## src/rtl/frame_stack.sv

```systemverilog
// Operand stack with hardware call frames: each open frame raises the underflow
// limit, and FRAME_LEAVE slides up to `offset` result values down onto the frame base.
module frame_stack #(
  parameter int WIDTH  = 8,
  parameter int DEPTH  = 4,
  parameter int FDEPTH = 2
) (
  input  logic              clk,
  input  logic              reset,
  input  logic              op_valid,
  output logic              op_ready,
  input  logic [3:0]        op,
  input  logic [WIDTH-1:0]  data,
  input  logic [DEPTH:0]    offset,
  output logic [DEPTH:0]    index,
  output logic [DEPTH:0]    frame_base,
  output logic [FDEPTH:0]   frame_level,
  output logic [WIDTH-1:0]  out,
  output logic [2:0]        status
);

  localparam int CAP  = 1 << DEPTH;
  localparam int FCAP = 1 << FDEPTH;
  localparam logic [DEPTH:0]  CAP_V   = (DEPTH+1)'(CAP);
  localparam logic [FDEPTH:0] FCAP_V  = (FDEPTH+1)'(FCAP);
  localparam logic [DEPTH:0]  ZERO_V  = '0;
  localparam logic [DEPTH:0]  ONE_V   = (DEPTH+1)'(1);
  localparam logic [DEPTH:0]  TWO_V   = (DEPTH+1)'(2);
  localparam logic [FDEPTH:0] FZERO_V = '0;
  localparam logic [FDEPTH:0] FONE_V  = (FDEPTH+1)'(1);
  localparam logic [FDEPTH:0] FTWO_V  = (FDEPTH+1)'(2);

  localparam logic [3:0] OP_NONE        = 4'd0;
  localparam logic [3:0] OP_PUSH        = 4'd1;
  localparam logic [3:0] OP_POP         = 4'd2;
  localparam logic [3:0] OP_REPLACE     = 4'd3;
  localparam logic [3:0] OP_PEEK        = 4'd4;
  localparam logic [3:0] OP_POKE        = 4'd5;
  localparam logic [3:0] OP_DROP        = 4'd6;
  localparam logic [3:0] OP_FRAME_ENTER = 4'd7;
  localparam logic [3:0] OP_FRAME_LEAVE = 4'd8;

  localparam logic [2:0] ST_NONE      = 3'd0;
  localparam logic [2:0] ST_EMPTY     = 3'd1;
  localparam logic [2:0] ST_FULL      = 3'd2;
  localparam logic [2:0] ST_OVERFLOW  = 3'd3;
  localparam logic [2:0] ST_UNDERFLOW = 3'd4;
  localparam logic [2:0] ST_FOVERFLOW = 3'd5;
  localparam logic [2:0] ST_FUNDERFLOW = 3'd6;

  typedef enum logic [0:0] {IDLE = 1'b0, COPY = 1'b1} state_t;

  state_t               state_r, state_n;
  logic [WIDTH-1:0]     mem [CAP];
  logic [DEPTH:0]       frames [FCAP];
  logic [DEPTH:0]       index_r, index_n;
  logic [DEPTH:0]       base_r, base_n;
  logic [FDEPTH:0]      level_r, level_n;
  logic [WIDTH-1:0]     out_r, out_n;
  logic [2:0]           status_r, status_n;
  logic [DEPTH:0]       src_r, src_n;
  logic [DEPTH:0]       dst_r, dst_n;
  logic [DEPTH:0]       cnt_r, cnt_n;
  logic [DEPTH:0]       keep_r, keep_n;

  logic [2:0]           err_s;
  logic                 mem_we_s;
  logic [DEPTH:0]       mem_addr_s;
  logic [WIDTH-1:0]     mem_wdata_s;
  logic                 frame_we_s;
  logic [3:0]           op_eff_s;
  logic [DEPTH:0]       avail_s;
  logic [DEPTH:0]       idx_m1_s;
  logic [DEPTH:0]       idx_m2_s;
  logic [DEPTH:0]       peek_addr_s;
  logic [DEPTH:0]       drop_idx_s;
  logic [DEPTH:0]       drop_top_addr_s;
  logic [DEPTH:0]       leave_src_s;
  logic [FDEPTH:0]      level_m2_s;
  logic [DEPTH:0]       prev_base_s;
  logic [WIDTH-1:0]     top_s;
  logic [WIDTH-1:0]     below_s;
  logic [WIDTH-1:0]     peek_s;
  logic [WIDTH-1:0]     drop_top_s;
  logic [WIDTH-1:0]     copy_val_s;

  // Address arithmetic is all DEPTH+1 bits; the array is indexed by the low DEPTH bits.
  assign op_eff_s        = op_valid ? op : OP_NONE;
  assign avail_s         = index_r - base_r;
  assign idx_m1_s        = index_r - ONE_V;
  assign idx_m2_s        = index_r - TWO_V;
  assign peek_addr_s     = index_r - ONE_V - offset;
  assign drop_idx_s      = index_r - offset;
  assign drop_top_addr_s = drop_idx_s - ONE_V;
  assign leave_src_s     = index_r - offset;
  assign level_m2_s      = level_r - FTWO_V;
  assign prev_base_s     = (level_r >= FTWO_V) ? frames[level_m2_s[FDEPTH-1:0]] : ZERO_V;
  assign top_s           = mem[idx_m1_s[DEPTH-1:0]];
  assign below_s         = mem[idx_m2_s[DEPTH-1:0]];
  assign peek_s          = mem[peek_addr_s[DEPTH-1:0]];
  assign drop_top_s      = mem[drop_top_addr_s[DEPTH-1:0]];
  assign copy_val_s      = mem[src_r[DEPTH-1:0]];

  // Next-state, storage writes and error detection for both FSM states.
  always_comb begin
    state_n     = state_r;
    index_n     = index_r;
    base_n      = base_r;
    level_n     = level_r;
    out_n       = out_r;
    err_s       = ST_NONE;
    mem_we_s    = 1'b0;
    mem_addr_s  = index_r;
    mem_wdata_s = data;
    frame_we_s  = 1'b0;
    src_n       = src_r;
    dst_n       = dst_r;
    cnt_n       = cnt_r;
    keep_n      = keep_r;
    case (state_r)
      IDLE: begin
        case (op_eff_s)
          OP_PUSH: begin
            if (index_r == CAP_V) begin
              err_s = ST_OVERFLOW;
            end else begin
              mem_we_s   = 1'b1;
              mem_addr_s = index_r;
              index_n    = index_r + ONE_V;
              out_n      = data;
            end
          end
          OP_POP: begin
            if (avail_s == ZERO_V) begin
              err_s = ST_UNDERFLOW;
            end else begin
              index_n = idx_m1_s;
              if (avail_s > ONE_V) begin
                out_n = below_s;
              end else begin
                out_n = out_r;
              end
            end
          end
          OP_REPLACE: begin
            if (avail_s == ZERO_V) begin
              err_s = ST_UNDERFLOW;
            end else begin
              mem_we_s   = 1'b1;
              mem_addr_s = idx_m1_s;
              out_n      = data;
            end
          end
          OP_PEEK: begin
            if (offset >= avail_s) begin
              err_s = ST_UNDERFLOW;
            end else begin
              out_n = peek_s;
            end
          end
          OP_POKE: begin
            if (offset >= avail_s) begin
              err_s = ST_UNDERFLOW;
            end else begin
              mem_we_s   = 1'b1;
              mem_addr_s = peek_addr_s;
              out_n      = data;
            end
          end
          OP_DROP: begin
            if (offset > avail_s) begin
              err_s = ST_UNDERFLOW;
            end else if (offset == ZERO_V) begin
              out_n = out_r;
            end else begin
              index_n = drop_idx_s;
              if (offset < avail_s) begin
                out_n = drop_top_s;
              end else begin
                out_n = out_r;
              end
            end
          end
          OP_FRAME_ENTER: begin
            if (level_r == FCAP_V) begin
              err_s = ST_FOVERFLOW;
            end else begin
              frame_we_s = 1'b1;
              level_n    = level_r + FONE_V;
              base_n     = index_r;
            end
          end
          OP_FRAME_LEAVE: begin
            if (level_r == FZERO_V) begin
              err_s = ST_FUNDERFLOW;
            end else if (offset > avail_s) begin
              err_s = ST_UNDERFLOW;
            end else if ((offset == ZERO_V) || (leave_src_s == base_r)) begin
              // Results already sit on the base: close the frame in place.
              index_n = base_r + offset;
              level_n = level_r - FONE_V;
              base_n  = prev_base_s;
              if (offset != ZERO_V) begin
                out_n = top_s;
              end else begin
                out_n = out_r;
              end
            end else begin
              state_n = COPY;
              src_n   = leave_src_s;
              dst_n   = base_r;
              cnt_n   = offset;
              keep_n  = offset;
            end
          end
          default: begin
            if (avail_s != ZERO_V) begin
              out_n = top_s;
            end else begin
              out_n = out_r;
            end
          end
        endcase
      end
      COPY: begin
        // Source is always above destination, so ascending order never clobbers unread data.
        mem_we_s    = 1'b1;
        mem_addr_s  = dst_r;
        mem_wdata_s = copy_val_s;
        src_n       = src_r + ONE_V;
        dst_n       = dst_r + ONE_V;
        cnt_n       = cnt_r - ONE_V;
        if (cnt_r == ONE_V) begin
          state_n = IDLE;
          index_n = base_r + keep_r;
          level_n = level_r - FONE_V;
          base_n  = prev_base_s;
          out_n   = copy_val_s;
        end else begin
          state_n = COPY;
        end
      end
      default: begin
        state_n = IDLE;
      end
    endcase
  end

  // Status reflects the post-edge state unless an error is being reported.
  always_comb begin
    status_n = ST_NONE;
    if (err_s != ST_NONE) begin
      status_n = err_s;
    end else if (index_n == CAP_V) begin
      status_n = ST_FULL;
    end else if (index_n == base_n) begin
      status_n = ST_EMPTY;
    end else begin
      status_n = ST_NONE;
    end
  end

  // Control and result registers.
  always_ff @(posedge clk or negedge reset) begin
    if (!reset) begin
      state_r  <= IDLE;
      index_r  <= '0;
      base_r   <= '0;
      level_r  <= '0;
      out_r    <= '0;
      status_r <= ST_EMPTY;
      src_r    <= '0;
      dst_r    <= '0;
      cnt_r    <= '0;
      keep_r   <= '0;
    end else begin
      state_r  <= state_n;
      index_r  <= index_n;
      base_r   <= base_n;
      level_r  <= level_n;
      out_r    <= out_n;
      status_r <= status_n;
      src_r    <= src_n;
      dst_r    <= dst_n;
      cnt_r    <= cnt_n;
      keep_r   <= keep_n;
    end
  end

  // Operand and frame storage; contents survive reset.
  always_ff @(posedge clk) begin
    if (mem_we_s) begin
      mem[mem_addr_s[DEPTH-1:0]] <= mem_wdata_s;
    end
    if (frame_we_s) begin
      frames[level_r[FDEPTH-1:0]] <= index_r;
    end
  end

  assign op_ready    = (state_r == IDLE);
  assign index       = index_r;
  assign frame_base  = base_r;
  assign frame_level = level_r;
  assign out         = out_r;
  assign status      = status_r;

endmodule

```

## config.mk

```make
export PLATFORM = ihp-sg13g2
export DESIGN_NAME = frame_stack
export DESIGN_NICKNAME = d
export VERILOG_FILES = /design/src/rtl/frame_stack.sv
export SDC_FILE = /design/constraint.sdc
export NUM_CORES = 1
export LEC_CHECK = 0
export BUFFER_PORTS_ARGS = -buffer_cell sg13g2_buf_2
export CORE_AREA = 20 20 259 262
export DETAILED_ROUTE_END_ITERATION = 16
export DIE_AREA = 0 0 279 282
export PLACE_DENSITY = 0.74
export SYNTH_ARGS = -nofsm -noshare
export SYNTH_HDL_FRONTEND = slang
export SYNTH_SLANG_ARGS = --single-unit
```

## constraint.sdc

```tcl
create_clock -name clk -period 2.3 [get_ports clk]
set_input_delay 0.115 -clock clk [delete_from_list [all_inputs] [get_ports clk]]
set_output_delay 0.115 -clock clk [all_outputs]
set_load 0.005 [all_outputs]
```

# After elaboration in Yosys (flattened, before gate mapping)
# Memory sizes are Yosys's and may differ from the RTL's.
# Index checks and enable logic that the tools add are counted.
[word_totals]
regBits = 45
latch_bits = 0
ram_bits = 148
rom_bits = 0
input_bits = 20
out_inout_bits = 25
word_cells = 176
n_memories = 2
[op_classes]
add_sub_neg = 15
multipliers = 0
div_mod_pow = 0
n_lt_le_gt_ge = 5
eq_ne = 36
shifts = 0
muxes = 91
bitwise_logic = 4
n_reduce_logical = 13
[mem_list]
columns = ["name", "depth", "width", "read_ports", "rd_ports_with_merged_regs", "write_ports", "line", "source"]
rows = [
  ["mem", 16, 8, 5, 0, 1, "54", "logic [WIDTH-1:0] mem [CAP];"],
  ["frames", 4, 5, 1, 0, 1, "55", "logic [DEPTH:0] frames [FCAP];"],
]
[op_table]
columns = ["cell", "count"]
rows = [
  ["$mux 5", 26],
  ["$mux 8", 16],
  ["$pmux 8 s8", 1],
  ["$pmux 5 s2", 6],
  ["$ne 3x3->1 const B", 14],
  ["$mux 3", 12],
  ["$pmux 5 s4", 1],
  ["$pmux 3 s6", 1],
  ["$eq 4x3->1 const B", 4],
  ["$mux 1", 16],
  ["$pmux 4 s2", 2],
  ["$pmux 8 s2", 1],
  ["$reduce_and 16->1", 1],
  ["$add 5x1->5 const B", 3],
  ["$pmux 3 s2", 2],
  ["$add 5x5->5", 2],
  ["$eq 5x5->1", 2],
  ["$eq 5x5->1 const B", 2],
  ["$logic_not 5->1", 2],
  ["$reduce_bool 5->1", 2],
  ["$sub 5x1->5 const B", 2],
  ["$sub 5x5->5", 2],
  ["$ne 9x1->1 const B", 1],
  ["$eq 4x2->1 const B", 2],
  ["30 further kinds", 41],
]

# Logic depth before layout (Yosys ltp)
# Gate-level depths: netlist (run 1).
[logic_depth]
depth_word = 12
ltp_mapped = 21
ltp_nobuf = 12

# Worst setup path before layout (run 1)
# Ideal clock, no wire load.
[synth_path]
path_kind = "register -> register"
from = "reg base_r[0] (netlist: frame_base[0])"
to = "mem mem[11][0]"
setup_ns = 0.122
arrival_time_ns = 2.274
t_required_ns = 2.178
setup_slack_ns = -0.096
path_stages_with_launch = 21
path_buffers = 8
synth_period_minus_slack_ns = 2.396
cell_sequence = "dfrbpq_1 -> buf_8 -> nor2b_2 -> buf_8 -> a221oi_1 -> buf_4 -> buf_16 -> or2_1 -> mux2_1 -> a221oi_1 -> nand3b_1 -> buf_4 -> mux2_1 -> o21ai_1 -> o21ai_1 -> buf_4 -> or2_1 -> buf_4 -> or2_1 -> buf_8 -> mux2_1"
[synth_between]
elab_chain_len = 7
elab_cells_between_ends = 13
cone_classes = "add/sub: 1; order compare: 1; mux: 10; reduce/logical: 1"
[synth_rtl]
columns = ["element", "line", "source"]
rows = [
  ["start, declared", "57", "logic [DEPTH:0] base_r, base_n;"],
  ["start signal, assigned", "279", "base_r <= base_n;"],
  ["$sub 5x5->5 (*)", "89", "assign avail_s = index_r - base_r;"],
  ["$ge 5x5->1 / $logic_not 5->1 (equally long branches)", "162, 146", ""],
  ["$mux 1 (on tied branches)", "162, 146", ""],
  ["$pmux 1 s3", "122", "case (op_eff_s)"],
  ["$pmux 1 s2", "120", "case (state_r)"],
  ["$mux 1", "292", "if (mem_we_s) begin"],
  ["$mux 1 (implied by the code)", "293", "mem[mem_addr_s[DEPTH-1:0]] <= mem_wdata_s;"],
  ["end, declared", "54", ""],
]
# Mark *: on every way between the ends. The rest lies on a longest branch, timed or not.

# Final worst setup path (run 1)
[layout_path]
from = "reg base_r[1] (netlist: frame_base[1])"
to = "mem mem[14][6]"
# The elaborated chain is that of the path after synthesis.

==> results of run 1 <==
[cells in the mapped netlist, types with 2 or more instances]
cell type / instances / share of area, %
buf_1: 266 / 6.8
mux2_1: 219 / 14
dfrbpq_1: 191 / 33
mux4_1: 117 / 16
o21ai_1: 113 / 3.6
a21oi_1: 107 / 3.4
nand2_1: 94 / 2.4
nor2_1: 90 / 2.3
inv_1: 42 / 0.81
nand2b_1: 39 / 1.3
a22oi_1: 35 / 1.3
nand3_1: 33 / 1.1
a221oi_1: 32 / 1.6
nor3_1: 30 / 0.97
nor2b_1: 28 / 0.90
xnor2_1: 26 / 1.3
or2_1: 25 / 0.80
buf_2: 24 / 0.77
xor2_1: 21 / 1.1
a21o_1: 20 / 0.90
buf_8: 17 / 1.4
and2_1: 16 / 0.52
buf_4: 14 / 0.72
nor4_1: 13 / 0.50
and3_1: 9 / 0.41
nand4_1: 6 / 0.23
or3_1: 5 / 0.23
and4_1: 4 / 0.21
nand2b_2: 4 / 0.21
nor2_2: 4 / 0.15
or4_1: 4 / 0.21
nand3b_1: 3 / 0.14
nor2b_2: 2 / 0.090
[registers in the layout (all words and copies together) (netlist names), 3 cells and up]
signal	count
keep_r	5
out	8
status	3
frames	20
dst_r	4
index	5
src_r	4
mem	128
frame_base	5
cnt_r	5
frame_level	3
[metal layers]
metal | vias up | share of wire, %
Metal1 | 6474 | -
Metal2 | 6448 | 47
Metal4 | 15 | 8.9
Metal3 | 845 | 44
Metal5 | - | 0.14
[final cells by class]
| class | instances | share of cell area, % |
|---|---|---|
| sequential | 191 | 29.43 |
| clock buffer | 50 | 4.751 |
| tie | 148 | 3.376 |
| inverter | 43 | 0.7414 |
| multi-input combinational | 1101 | 49.95 |
| clock inverter | 1 | 0.01711 |
| timing repair buffer | 390 | 11.73 |
[kinds of logic (layout without fill, tap and decap cells)]
family                    count (synthesis)  after routing  synth area share (%)
AOI/OAI and AO/OA                       308            308                 11.03
xor gates and xnor gates                 47             47                 2.421
buffers and inverters                   365            484                 10.76
DFF                                     191            191                 33.20
muxes                                   336            336                 29.92
other                                     1            148               0.02575
and+or+nand+nor                         410            410                 12.64
[stage by stage]
step	area, sq um	utilization [%]	total power [mW]	hold WS, ns	setup TNS [ns]
6_report	31810	56.00	22.33	0.04516	-18.49
4_1_cts	31540	55.51	21.79	0.02308	-12.66
3_3_place_gp	29690	52.27	18.09	0.3072	-20.56
5_1_grt	31810	56.00	23.34	0.03384	-39.14
3_5_place_dp	29690	52.27	18.35	0.3104	-25.30
2_1_floorplan	29310	-	15.82	0.2120	-7.027
[final timing paths]
check,endpoint,slack [ns],startpoint,depth (start not counted)
worst max-delay path,mem[14][6],-0.19,frame_base[1],17
worst min-delay path,index[1],0.05,reset,1
worst max register to register,mem[14][6],-0.19,frame_base[1],17
worst min register to register,frames[2][1],0.32,frames[2][1],1
max in group asynchronous,frame_base[2],1.74,reset,3
min in group clk,keep_r[4],0.06,offset[4],3
[power by group]
group,switching (mW),internal [mW],total [mW]
clock,1.11,2.07,3.19
sequential,1.16,6.47,7.63
combinational,5.41,6.11,11.5
[what timing repair did]
action	in CTS	in global routing
setup buffers	21	13
pin swaps	24	25
cloned	0	0
resized for setup	47	40
setup endpoints to repair	138	149
hold endpoints to repair	0	0
==> results by group, run 1 <==
Yosys
  • Main synth FF type: dfrbpq_1
  • Yosys cell types: 38
  • Post-Syn Area per Cell: 17.00 sq um
  • FF+latch count, synth: 191
  • Synth Warn #: 1
  • Sequential share of the synthesized area: 33.20%
  • Mapped Area: 28180 sq um
  • Post-Synthesis Cells: 1658

GRT
  • First-pass GRT wire length: 101300 microns
  • Busiest grt layer: Metal2
  • Largest net degree at the start of global routing: 17
  • GRT overflow: 0
  • Number of global-route vias before repair: 13217
  • Metal4 Usage GRT: 0.9150%
  • GR Util All Layers: 11.11%
  • Antenna violations before repair: 0
  • Metal3 GRT Util: 17.66%
  • Grt Metal2 use: 26.80%

Worst setup path
  • Max stage delay cell, worst path: xor2_1
  • Element type at the critical path end: flip-flop
  • CP top delay family: compound AO/OA/AOI/OAI gates
  • Cell mode on critical path: o21ai_1
  • Max incr delay on CP: 0.20 ns
  • Startpoint types: flip-flop
  • Worst Path Arrival: 2.75 ns
  • Crit-path max FO: 6
  • CP cell instances: buf_1 -> buf_2 -> xor2_1 -> a21oi_1 -> o21ai_1 -> nand4_1 -> a221oi_1 -> nand3b_1 -> buf_8 -> mux2_1 -> o21ai_1 -> o21ai_1 -> buf_8 -> or2_2 -> nor2_2 -> buf_2 -> mux2_1
  • CP bufs+invs: 5
  • Kind of critical path: flip-flop to flip-flop
  • Worst Path Required: 2.56 ns

Pwr
  • Pwr/cell area: 702.0 nW/um^2
  • Peak supply drop: 12800 uV
  • Leak pwr: 1780 nW

Placed design
  • PortBufs: 44
  • GP Congestion: 0.5199
  • Placed insts: 1844
  • HPWL after DPL: 51010 microns
  • Post-Place Setup Slack: -0.4641 ns

Clock tree
  • Clk buf depth: 3
  • CTS Buf Count: 49
  • Clock-pin transition on the worst setup and hold timing paths: 0.03 ns
  • CTS tree: done
  • Htree depth: 5
  • Worst-Skew Late Latency: 0.38 ns
  • Hold buffers post-CTS: 0
  • CTS Sinks: 191
  • CTS root buffer: buf_8

STA
  • Max-fanout violation count: 1
  • Final Skew: 0.01996 ns
  • F_max: 402.4 MHz
  • Final Hold Viols: 0
  • RSZ-0062 raised after global routing: yes
  • Minimum clock period: 2.485 ns
  • Fin. max-slew vios: 0
  • Final WS setup: -0.1852 ns
  • Slew @ Worst Pin: 0.5669 ns
  • Final Setup Violations: 130
  • Slew margin rel.: 77.39%
  • Period utilization: 108.1%

Die
  • Core area: 56810 sq um
  • Starting Density: 49.61%
  • Die area: 78680 sq um
  • Tapcell Cnt: 0
  • Num rows: 63
  • Die width: 279 microns
  • Die extent in y: 282 microns
  • I/O pin cnt: 45

Layout
  • Most frequent cells in the layout: buf_1 (238), mux2_1 (219), dfrbpq_1 (187)
  • Filler Cells Inserted: 2968
  • Area Overhead vs Synth: 12.88%
  • Most common cell after layout, fill and taps aside: buf_1
  • Sequential Area: 9364 sq um
  • Multi-input logic area: 15890 sq um
  • Final nets: 1944
  • Final std cells w/o fill: 1924
  • Layout cell share with drive strength beyond 1: 12.47%
  • # diodes: 0

Route
  • Initial drt markers: 1142
  • DRC: 0
  • DR vias/cell: 7.163
  • Via count: 13782
  • Wire per inst: 35.35 microns
  • Metal4 wire len: 6082 microns
  • WL final: 68020 microns
  • Pre-antenna DRT Iters: 5
  • Post-DRT Antenna Nets: 0
  • Metal3 wire len: 30080 microns
  • Detailed-routing wirelength on Metal2: 31760 microns

Run status
  • Status: finished with violations
  • Failing checks: fanout limit, setup timing

Job
  • Maxcap violations: 0

Hold path
  • Min-delay worst type: input port to async pin
(Power assumes the default switching activity.)
==> run 2, diff against run 1 <==
Settings changed: PLACE_DENSITY 0.74 to 0.73.
Clock period 2.3 ns to 2.5 ns, I/O delays scaled along.
==> run 2 against run 1 <==
Against the previous run: critical path type unchanged; hold slack better by 0.074 ns; the run still ends with fanout limit, setup timing unresolved; count of clock-buffer cells in the layout is 1 lower; clock power is 8.2% lower; register-to-register slack better by 0.10 ns; non-clock buffer count is 72 lower; die area stayed put; critical path depth is 2 higher; combinational power is 12% lower; sequential share of layout area is 0.70 points higher; sequential power is 8.3% lower; fmax is 3.8% lower.
==> results by group, run 2 (synthesis results as in run 1) <==
Layout
  • Most frequent cells in the layout: mux2_1 (219), buf_1 (200), dfrbpq_1 (187)
  • Most common cell after layout, fill and taps aside: mux2_1
  • Final nets: 1872
  • Filler Cells Inserted: 3000
  • # diodes: 0
  • Final Instance Area: 31080 sq um
  • Number of flip-flops under the largest register name: 128
  • Layout cell share with drive strength beyond 1: 10.48%
  • Area Overhead vs Synth: 10.26%

Pwr
  • Design internal power: 13.15 mW
  • Leak pwr: 1815 nW
  • Comb pwr share: 50.4%
  • Sw Pwr: 6.893 mW
  • Clock network fraction of design power: 14.6%
  • Switching Share: 34.38%
  • Tot Pwr: 20.05 mW
  • Sequential Power Share: 34.9%
  • Pwr/cell area: 645.0 nW/um^2
  • Peak supply drop: 10870 uV

Worst setup path
  • CP top delay family: buffers and inverters
  • Kind of critical path: flip-flop to flip-flop
  • CP bufs+invs: 7
  • Startpoint types: flip-flop
  • Worst Path Required: 2.76 ns
  • Max stage delay cell, worst path: a221oi_1
  • Crit-path max FO: 5
  • Worst Path Arrival: 2.84 ns
  • Max incr delay on CP: 0.21 ns
  • CP cell instances: nor2b_2 -> a221oi_1 -> buf_2 -> buf_1 -> or2_1 -> nand3_1 -> a221oi_1 -> buf_1 -> buf_2 -> nand2b_2 -> a21oi_1 -> o21ai_1 -> o21ai_1 -> buf_2 -> or2_1 -> buf_1 -> nor2_2 -> buf_8 -> mux2_1
  • Element type at the critical path end: flip-flop

STA
  • Final WS setup: -0.08385 ns
  • RSZ-0062 raised after global routing: yes
  • Final Hold Viols: 0
  • Slew margin rel.: 79.24%
  • WHS: 0.1189 ns
  • Minimum clock period: 2.584 ns
  • Slew @ Worst Pin: 0.5206 ns
  • Period utilization: 103.4%
  • F_max: 387.0 MHz
  • Max-fanout violation count: 1
  • Final Skew: 0.01471 ns
  • Fin. max-slew vios: 0
  • Final Setup Violations: 114
  • Fin Setup TNS: -2.442 ns

Placed design
  • PortBufs: 44
  • Placement Cell Area: 29160 sq um
  • GP Congestion: 0.5289
  • Post-Place Setup Slack: -0.07994 ns
  • HPWL after DPL: 50270 microns

Clock tree
  • CTS root buffer: buf_8
  • Clk buf depth: 3
  • CTS Sinks: 191
  • Htree depth: 5
  • CTS Buf Count: 49
  • CTS tree: done
  • Worst-Skew Late Latency: 0.38 ns
  • Clock-pin transition on the worst setup and hold timing paths: 0.03 ns

GRT
  • Metal4 Usage GRT: 1.001%
  • Largest net degree at the start of global routing: 17
  • Metal3 GRT Util: 17.15%
  • Grt Metal2 use: 25.91%
  • GR Util All Layers: 10.79%
  • Number of global-route vias before repair: 13000
  • First-pass GRT wire length: 98580 microns
  • Antenna violations before repair: 0
  • GRT overflow: 0
  • Busiest grt layer: Metal2

Hold path
  • Min-delay worst type: input port to flip-flop

Die
  • Die width: 279 microns
  • Die extent in y: 282 microns
  • I/O pin cnt: 45
  • Core area: 56810 sq um
  • Die area: 78680 sq um
  • Tapcell Cnt: 0
  • Starting Density: 49.61%
  • Num rows: 63

Route
  • Post-DRT Antenna Nets: 0
  • DR vias/cell: 7.294
  • Initial drt markers: 1191
  • DRC: 0
  • Wire per inst: 35.60 microns
  • WL final: 65900 microns
  • Via count: 13502
  • Pre-antenna DRT Iters: 5

Run status
  • Failing checks: fanout limit, setup timing
  • Status: finished with violations

Job
  • Maxcap violations: 0
## run 2: changes by cell type in the layout (fill, tap and decap cells not counted), sizes merged
cell	previous run	this run
dlygate4sd3	0	1
buf	440	366
## run 2: layer usage
layer,routed length [microns],vias to the layer above
Metal2,30750,6396
Metal1,-,6319
Metal4,5671,17
Metal5,258,-
Metal3,29210,770
## run 2: worst paths after layout
check | start | to | slack, ns | cells after the start
worst min-delay path | offset[3] | keep_r[3] | 0.12 | 3
max in group asynchronous | reset | out[6] | 1.54 | 4
worst max register to register | frame_base[0] | mem[15][0] | -0.08 | 19
worst min register to register | frames[3][4] | frames[3][4] | 0.31 | 1
min in group asynchronous | reset | keep_r[1] | 0.34 | 2
worst max-delay path | frame_base[0] | mem[15][0] | -0.08 | 19
## run 2: tightest hold or removal path, stage by stage
cell and delay (ns):
buf_2 0.10, buf_1 0.11, mux2_1 0.12
## run 2: layout make-up
cell class	instances	area, sq um	area share (%)
multi-input combinational	1101	15840	50.96
sequential	191	9364	30.13
timing repair buffer	318	3057	9.838
clock buffer	49	1504	4.840
tie	148	1074	3.456
inverter	43	235.9	0.7590
clock inverter	1	5.443	0.01752
## run 2: power groups by stage
stage / registers (mW) / logic (mW) / clock network, mW
3_3_place_gp: 6.96 / 9.43 / 0
4_1_cts: 6.97 / 9.72 / 2.94
3_5_place_dp: 7.01 / 9.61 / 0
6_report: 7.00 / 10.1 / 2.93
2_1_floorplan: 6.15 / 8.38 / 0
5_1_grt: 7.13 / 10.7 / 3.08
## run 2: timing repair
action                     in CTS  in global routing
resized for setup              11                 40
hold buffers                    1                  0
setup endpoints to repair     147                156
setup buffers                   7                 13
pin swaps                      13                 23
hold endpoints to repair        1                  0
cloned                          0                  0
## run 2: stage by stage
| step | utilization, % | std cells |
|---|---|---|
| 2_1_floorplan | - | 1805 |
| 3_3_place_gp | 51.33 | 1780 |
| 3_5_place_dp | 51.33 | 1780 |
| 4_1_cts | 54.14 | 1838 |
| 5_1_grt | 54.70 | 1851 |
| 6_report | 54.70 | 1851 |
==> run 3, diff against run 2 <==
Settings changed: ABC_AREA set to 1, CORE_AREA 20 20 259 262 to 20 20 228 231, DIE_AREA 0 0 279 282 to 0 0 248 251, PLACE_DENSITY 0.73 to 0.89.
==> run 3 against run 2 <==
Against the previous run: the flow still finishes with violations (fanout limit, setup timing); count of clock-buffer cells in the layout stayed put; fmax is 3.1% higher; sequential cell count stayed put.
==> results by group, run 3 <==
Clock tree
  • CTS root buffer: buf_8
  • Clk buf depth: 3
  • CTS tree: done
  • Clock-pin transition on the worst setup and hold timing paths: 0.03 ns
  • CTS Buf Count: 49
  • CTS Sinks: 191
  • Worst-Skew Late Latency: 0.38 ns
  • Htree depth: 5

GRT
  • Number of global-route vias before repair: 15572
  • GRT overflow: 0
  • GR Util All Layers: 15.42%
  • Largest net degree at the start of global routing: 17
  • Antenna violations before repair: 0
  • First-pass GRT wire length: 110900 microns

Yosys
  • FF+latch count, synth: 191
  • Post-Synthesis Cells: 2218
  • Mux share of post-synthesis cell area: 0%
  • Yosys cell types: 36
  • Dominant cells by area after synthesis: dfrbpq_1 (34%), o21ai_1 (14%), nand2_1 (11%), a21oi_1 (6.6%), nand3_1 (5.4%)
  • Simple-Gate Fraction of Synth Area: 25.26%
  • Post-Syn Area per Cell: 12.32 sq um
  • Main synth FF type: dfrbpq_1
  • Largest area contributor in the netlist: dfrbpq_1
  • Count leader, synth: nand2_1
  • Mapped Area: 27320 sq um
  • Share of the synthesized area in the top cell type: 34.25%
  • Sequential share of the synthesized area: 34.25%
  • Top cells by count, synth: nand2_1 (431), o21ai_1 (412), a21oi_1 (200), dfrbpq_1 (191), buf_1 (176)
  • Largest family of logic cells by synthesized area: simple AND/OR/NAND/NOR gates
  • Xor and xnor fraction of the mapped netlist area: 1.913%
  • Compound-Gate Fraction of Synth Area: 24.76%
  • Synth Warn #: 1

Hold path
  • Min-delay worst type: input port to flip-flop

Worst setup path
  • Crit-path max FO: 7
  • Startpoint types: flip-flop
  • Worst Path Arrival: 2.75 ns
  • Kind of critical path: flip-flop to flip-flop
  • Worst Path Required: 2.74 ns
  • Element type at the critical path end: flip-flop

Die
  • Core area: 43210 sq um
  • Num rows: 55
  • Die extent in y: 251 microns
  • I/O pin cnt: 45
  • Tapcell Cnt: 0
  • Die width: 248 microns
  • Die area: 62250 sq um
  • Starting Density: 63.24%

STA
  • F_max: 399.0 MHz
  • Final Skew: 0.01046 ns
  • Fin. max-slew vios: 0
  • Final Hold Viols: 0
  • Final WS setup: -0.006421 ns
  • Minimum clock period: 2.506 ns
  • RSZ-0062 raised after global routing: yes
  • Slew @ Worst Pin: 0.5668 ns
  • Slew margin rel.: 77.40%
  • Fin Setup TNS: -0.006421 ns
  • Final Setup Violations: 1
  • Period utilization: 100.3%
  • Max-fanout violation count: 1

Layout
  • Most frequent cells in the layout: nand2_1 (426), o21ai_1 (412), buf_1 (255)
  • Final nets: 2537
  • Area Overhead vs Synth: 10.10%
  • Filler Cells Inserted: 2154
  • Core Util, Final: 69.62%
  • Final std cells w/o fill: 2516
  • Number of flip-flops under the largest register name: 128
  • Layout cell share with drive strength beyond 1: 8.983%
  • Most common cell after layout, fill and taps aside: nand2_1
  • # diodes: 0

Pwr
  • Leak pwr: 981.4 nW
  • Pwr/cell area: 650.0 nW/um^2
  • Peak supply drop: 23790 uV
  • Tot Pwr: 19.55 mW

Route
  • DRC: 0
  • WL final: 75510 microns
  • Via count: 17671
  • Initial drt markers: 1830
  • DR vias/cell: 7.023
  • Wire per inst: 30.01 microns
  • Pre-antenna DRT Iters: 5
  • Post-DRT Antenna Nets: 0

Placed design
  • Placed insts: 2409
  • HPWL after DPL: 57180 microns
  • PortBufs: 44
  • GP Congestion: 0.6098

Job
  • Maxcap violations: 0

Run status
  • Status: finished with violations
  • Failing checks: fanout limit, setup timing
[run 3: cell types whose count changed after synthesis, sizes merged, moves of 18 or more]
cell / change
inv: +142
a22oi: +25
or2: -25
nand4: +18
nor3: -21
mux2: -219
nand2: +367
mux4: -117
a21oi: +98
o21ai: +299
nand3: +130
buf: -74
[run 3: cells by family after synthesis]
family | Yosys count
simple gates | 844
compound gates | 713
buf+inv | 433
flops | 191
xor+xnor | 36
other cells | 1
[run 3: worst paths after layout]
check | endpoint | startpoint | cells past startpoint | slack (ns)
max reg2reg | mem[4][4] | index[1] | 18 | -0.006
min | keep_r[0] | offset[0] | 3 | 0.04
max | mem[4][4] | index[1] | 18 | -0.006
min reg2reg | frames[0][4] | frames[0][4] | 2 | 0.29
max in group asynchronous | out[2] | reset | 3 | 1.95
min in group asynchronous | keep_r[2] | reset | 2 | 0.16
[run 3: stage by stage]
| step | instance area [sq um] | hold slack [ns] | setup WS [ns] |
|---|---|---|---|
| after floorplan | 28390 | 0.2220 | 0.3784 |
| after global placement | 27970 | 0.2782 | 0.02647 |
| after detailed placement | 27970 | 0.2826 | -0.1333 |
| after CTS | 29550 | 0.004484 | 0.02052 |
| after global routing | 30080 | 0.01508 | -0.1086 |
| final | 30080 | 0.04128 | -0.006421 |
[run 3: worst max-delay path, stage by stage (launching register included)]
cell      delay, ns
dfrbpq_2       0.26
inv_16         0.05
nand2_2        0.04
nor2b_2        0.12
xnor2_1        0.19
inv_2          0.07
o21ai_1        0.13
nor2b_1        0.14
nand3_1        0.08
nand3_1        0.07
buf_4          0.13
a21oi_2        0.06
o21ai_1        0.05
nand3_1        0.11
o21ai_1        0.19
nor2b_2        0.22
nand2_2        0.17
buf_2          0.17
o21ai_1        0.11
[run 3: cell type report]
type	instances	area [sq um]	area share, %
multi-input cells	1593	14220	47.25
flip-flops and latches	191	9368	31.14
repair buffers	349	2834	9.420
clock buffers	49	1504	5.000
inverters	185	1083	3.601
tie cells	148	1074	3.570
clock inverters	1	5.443	0.01809
[run 3: report_power, final]
group          internal [mW]  switching, mW
Clock                   1.90          0.986
Sequential              5.76          0.928
Combinational           3.26           6.72
Total                   10.9           8.64
[run 3: timing repair]
action,4_1_cts,5_1_grt
setup buffers,3,53
gates resized for setup,2,36
endpoints found under the hold margin,4,0
endpoints found under the setup margin,93,128
hold buffers,2,0
pin swaps,1,19
[run 3: per-layer routing]
metal   track usage [%]  wire length [microns]  up-vias
Metal3            22.43                  30280     1785
Metal4            3.608                  13040      164
Metal2            37.05                  30430     7773
Metal5           0.6765                   1748        -
Metal1                -                      -     7949
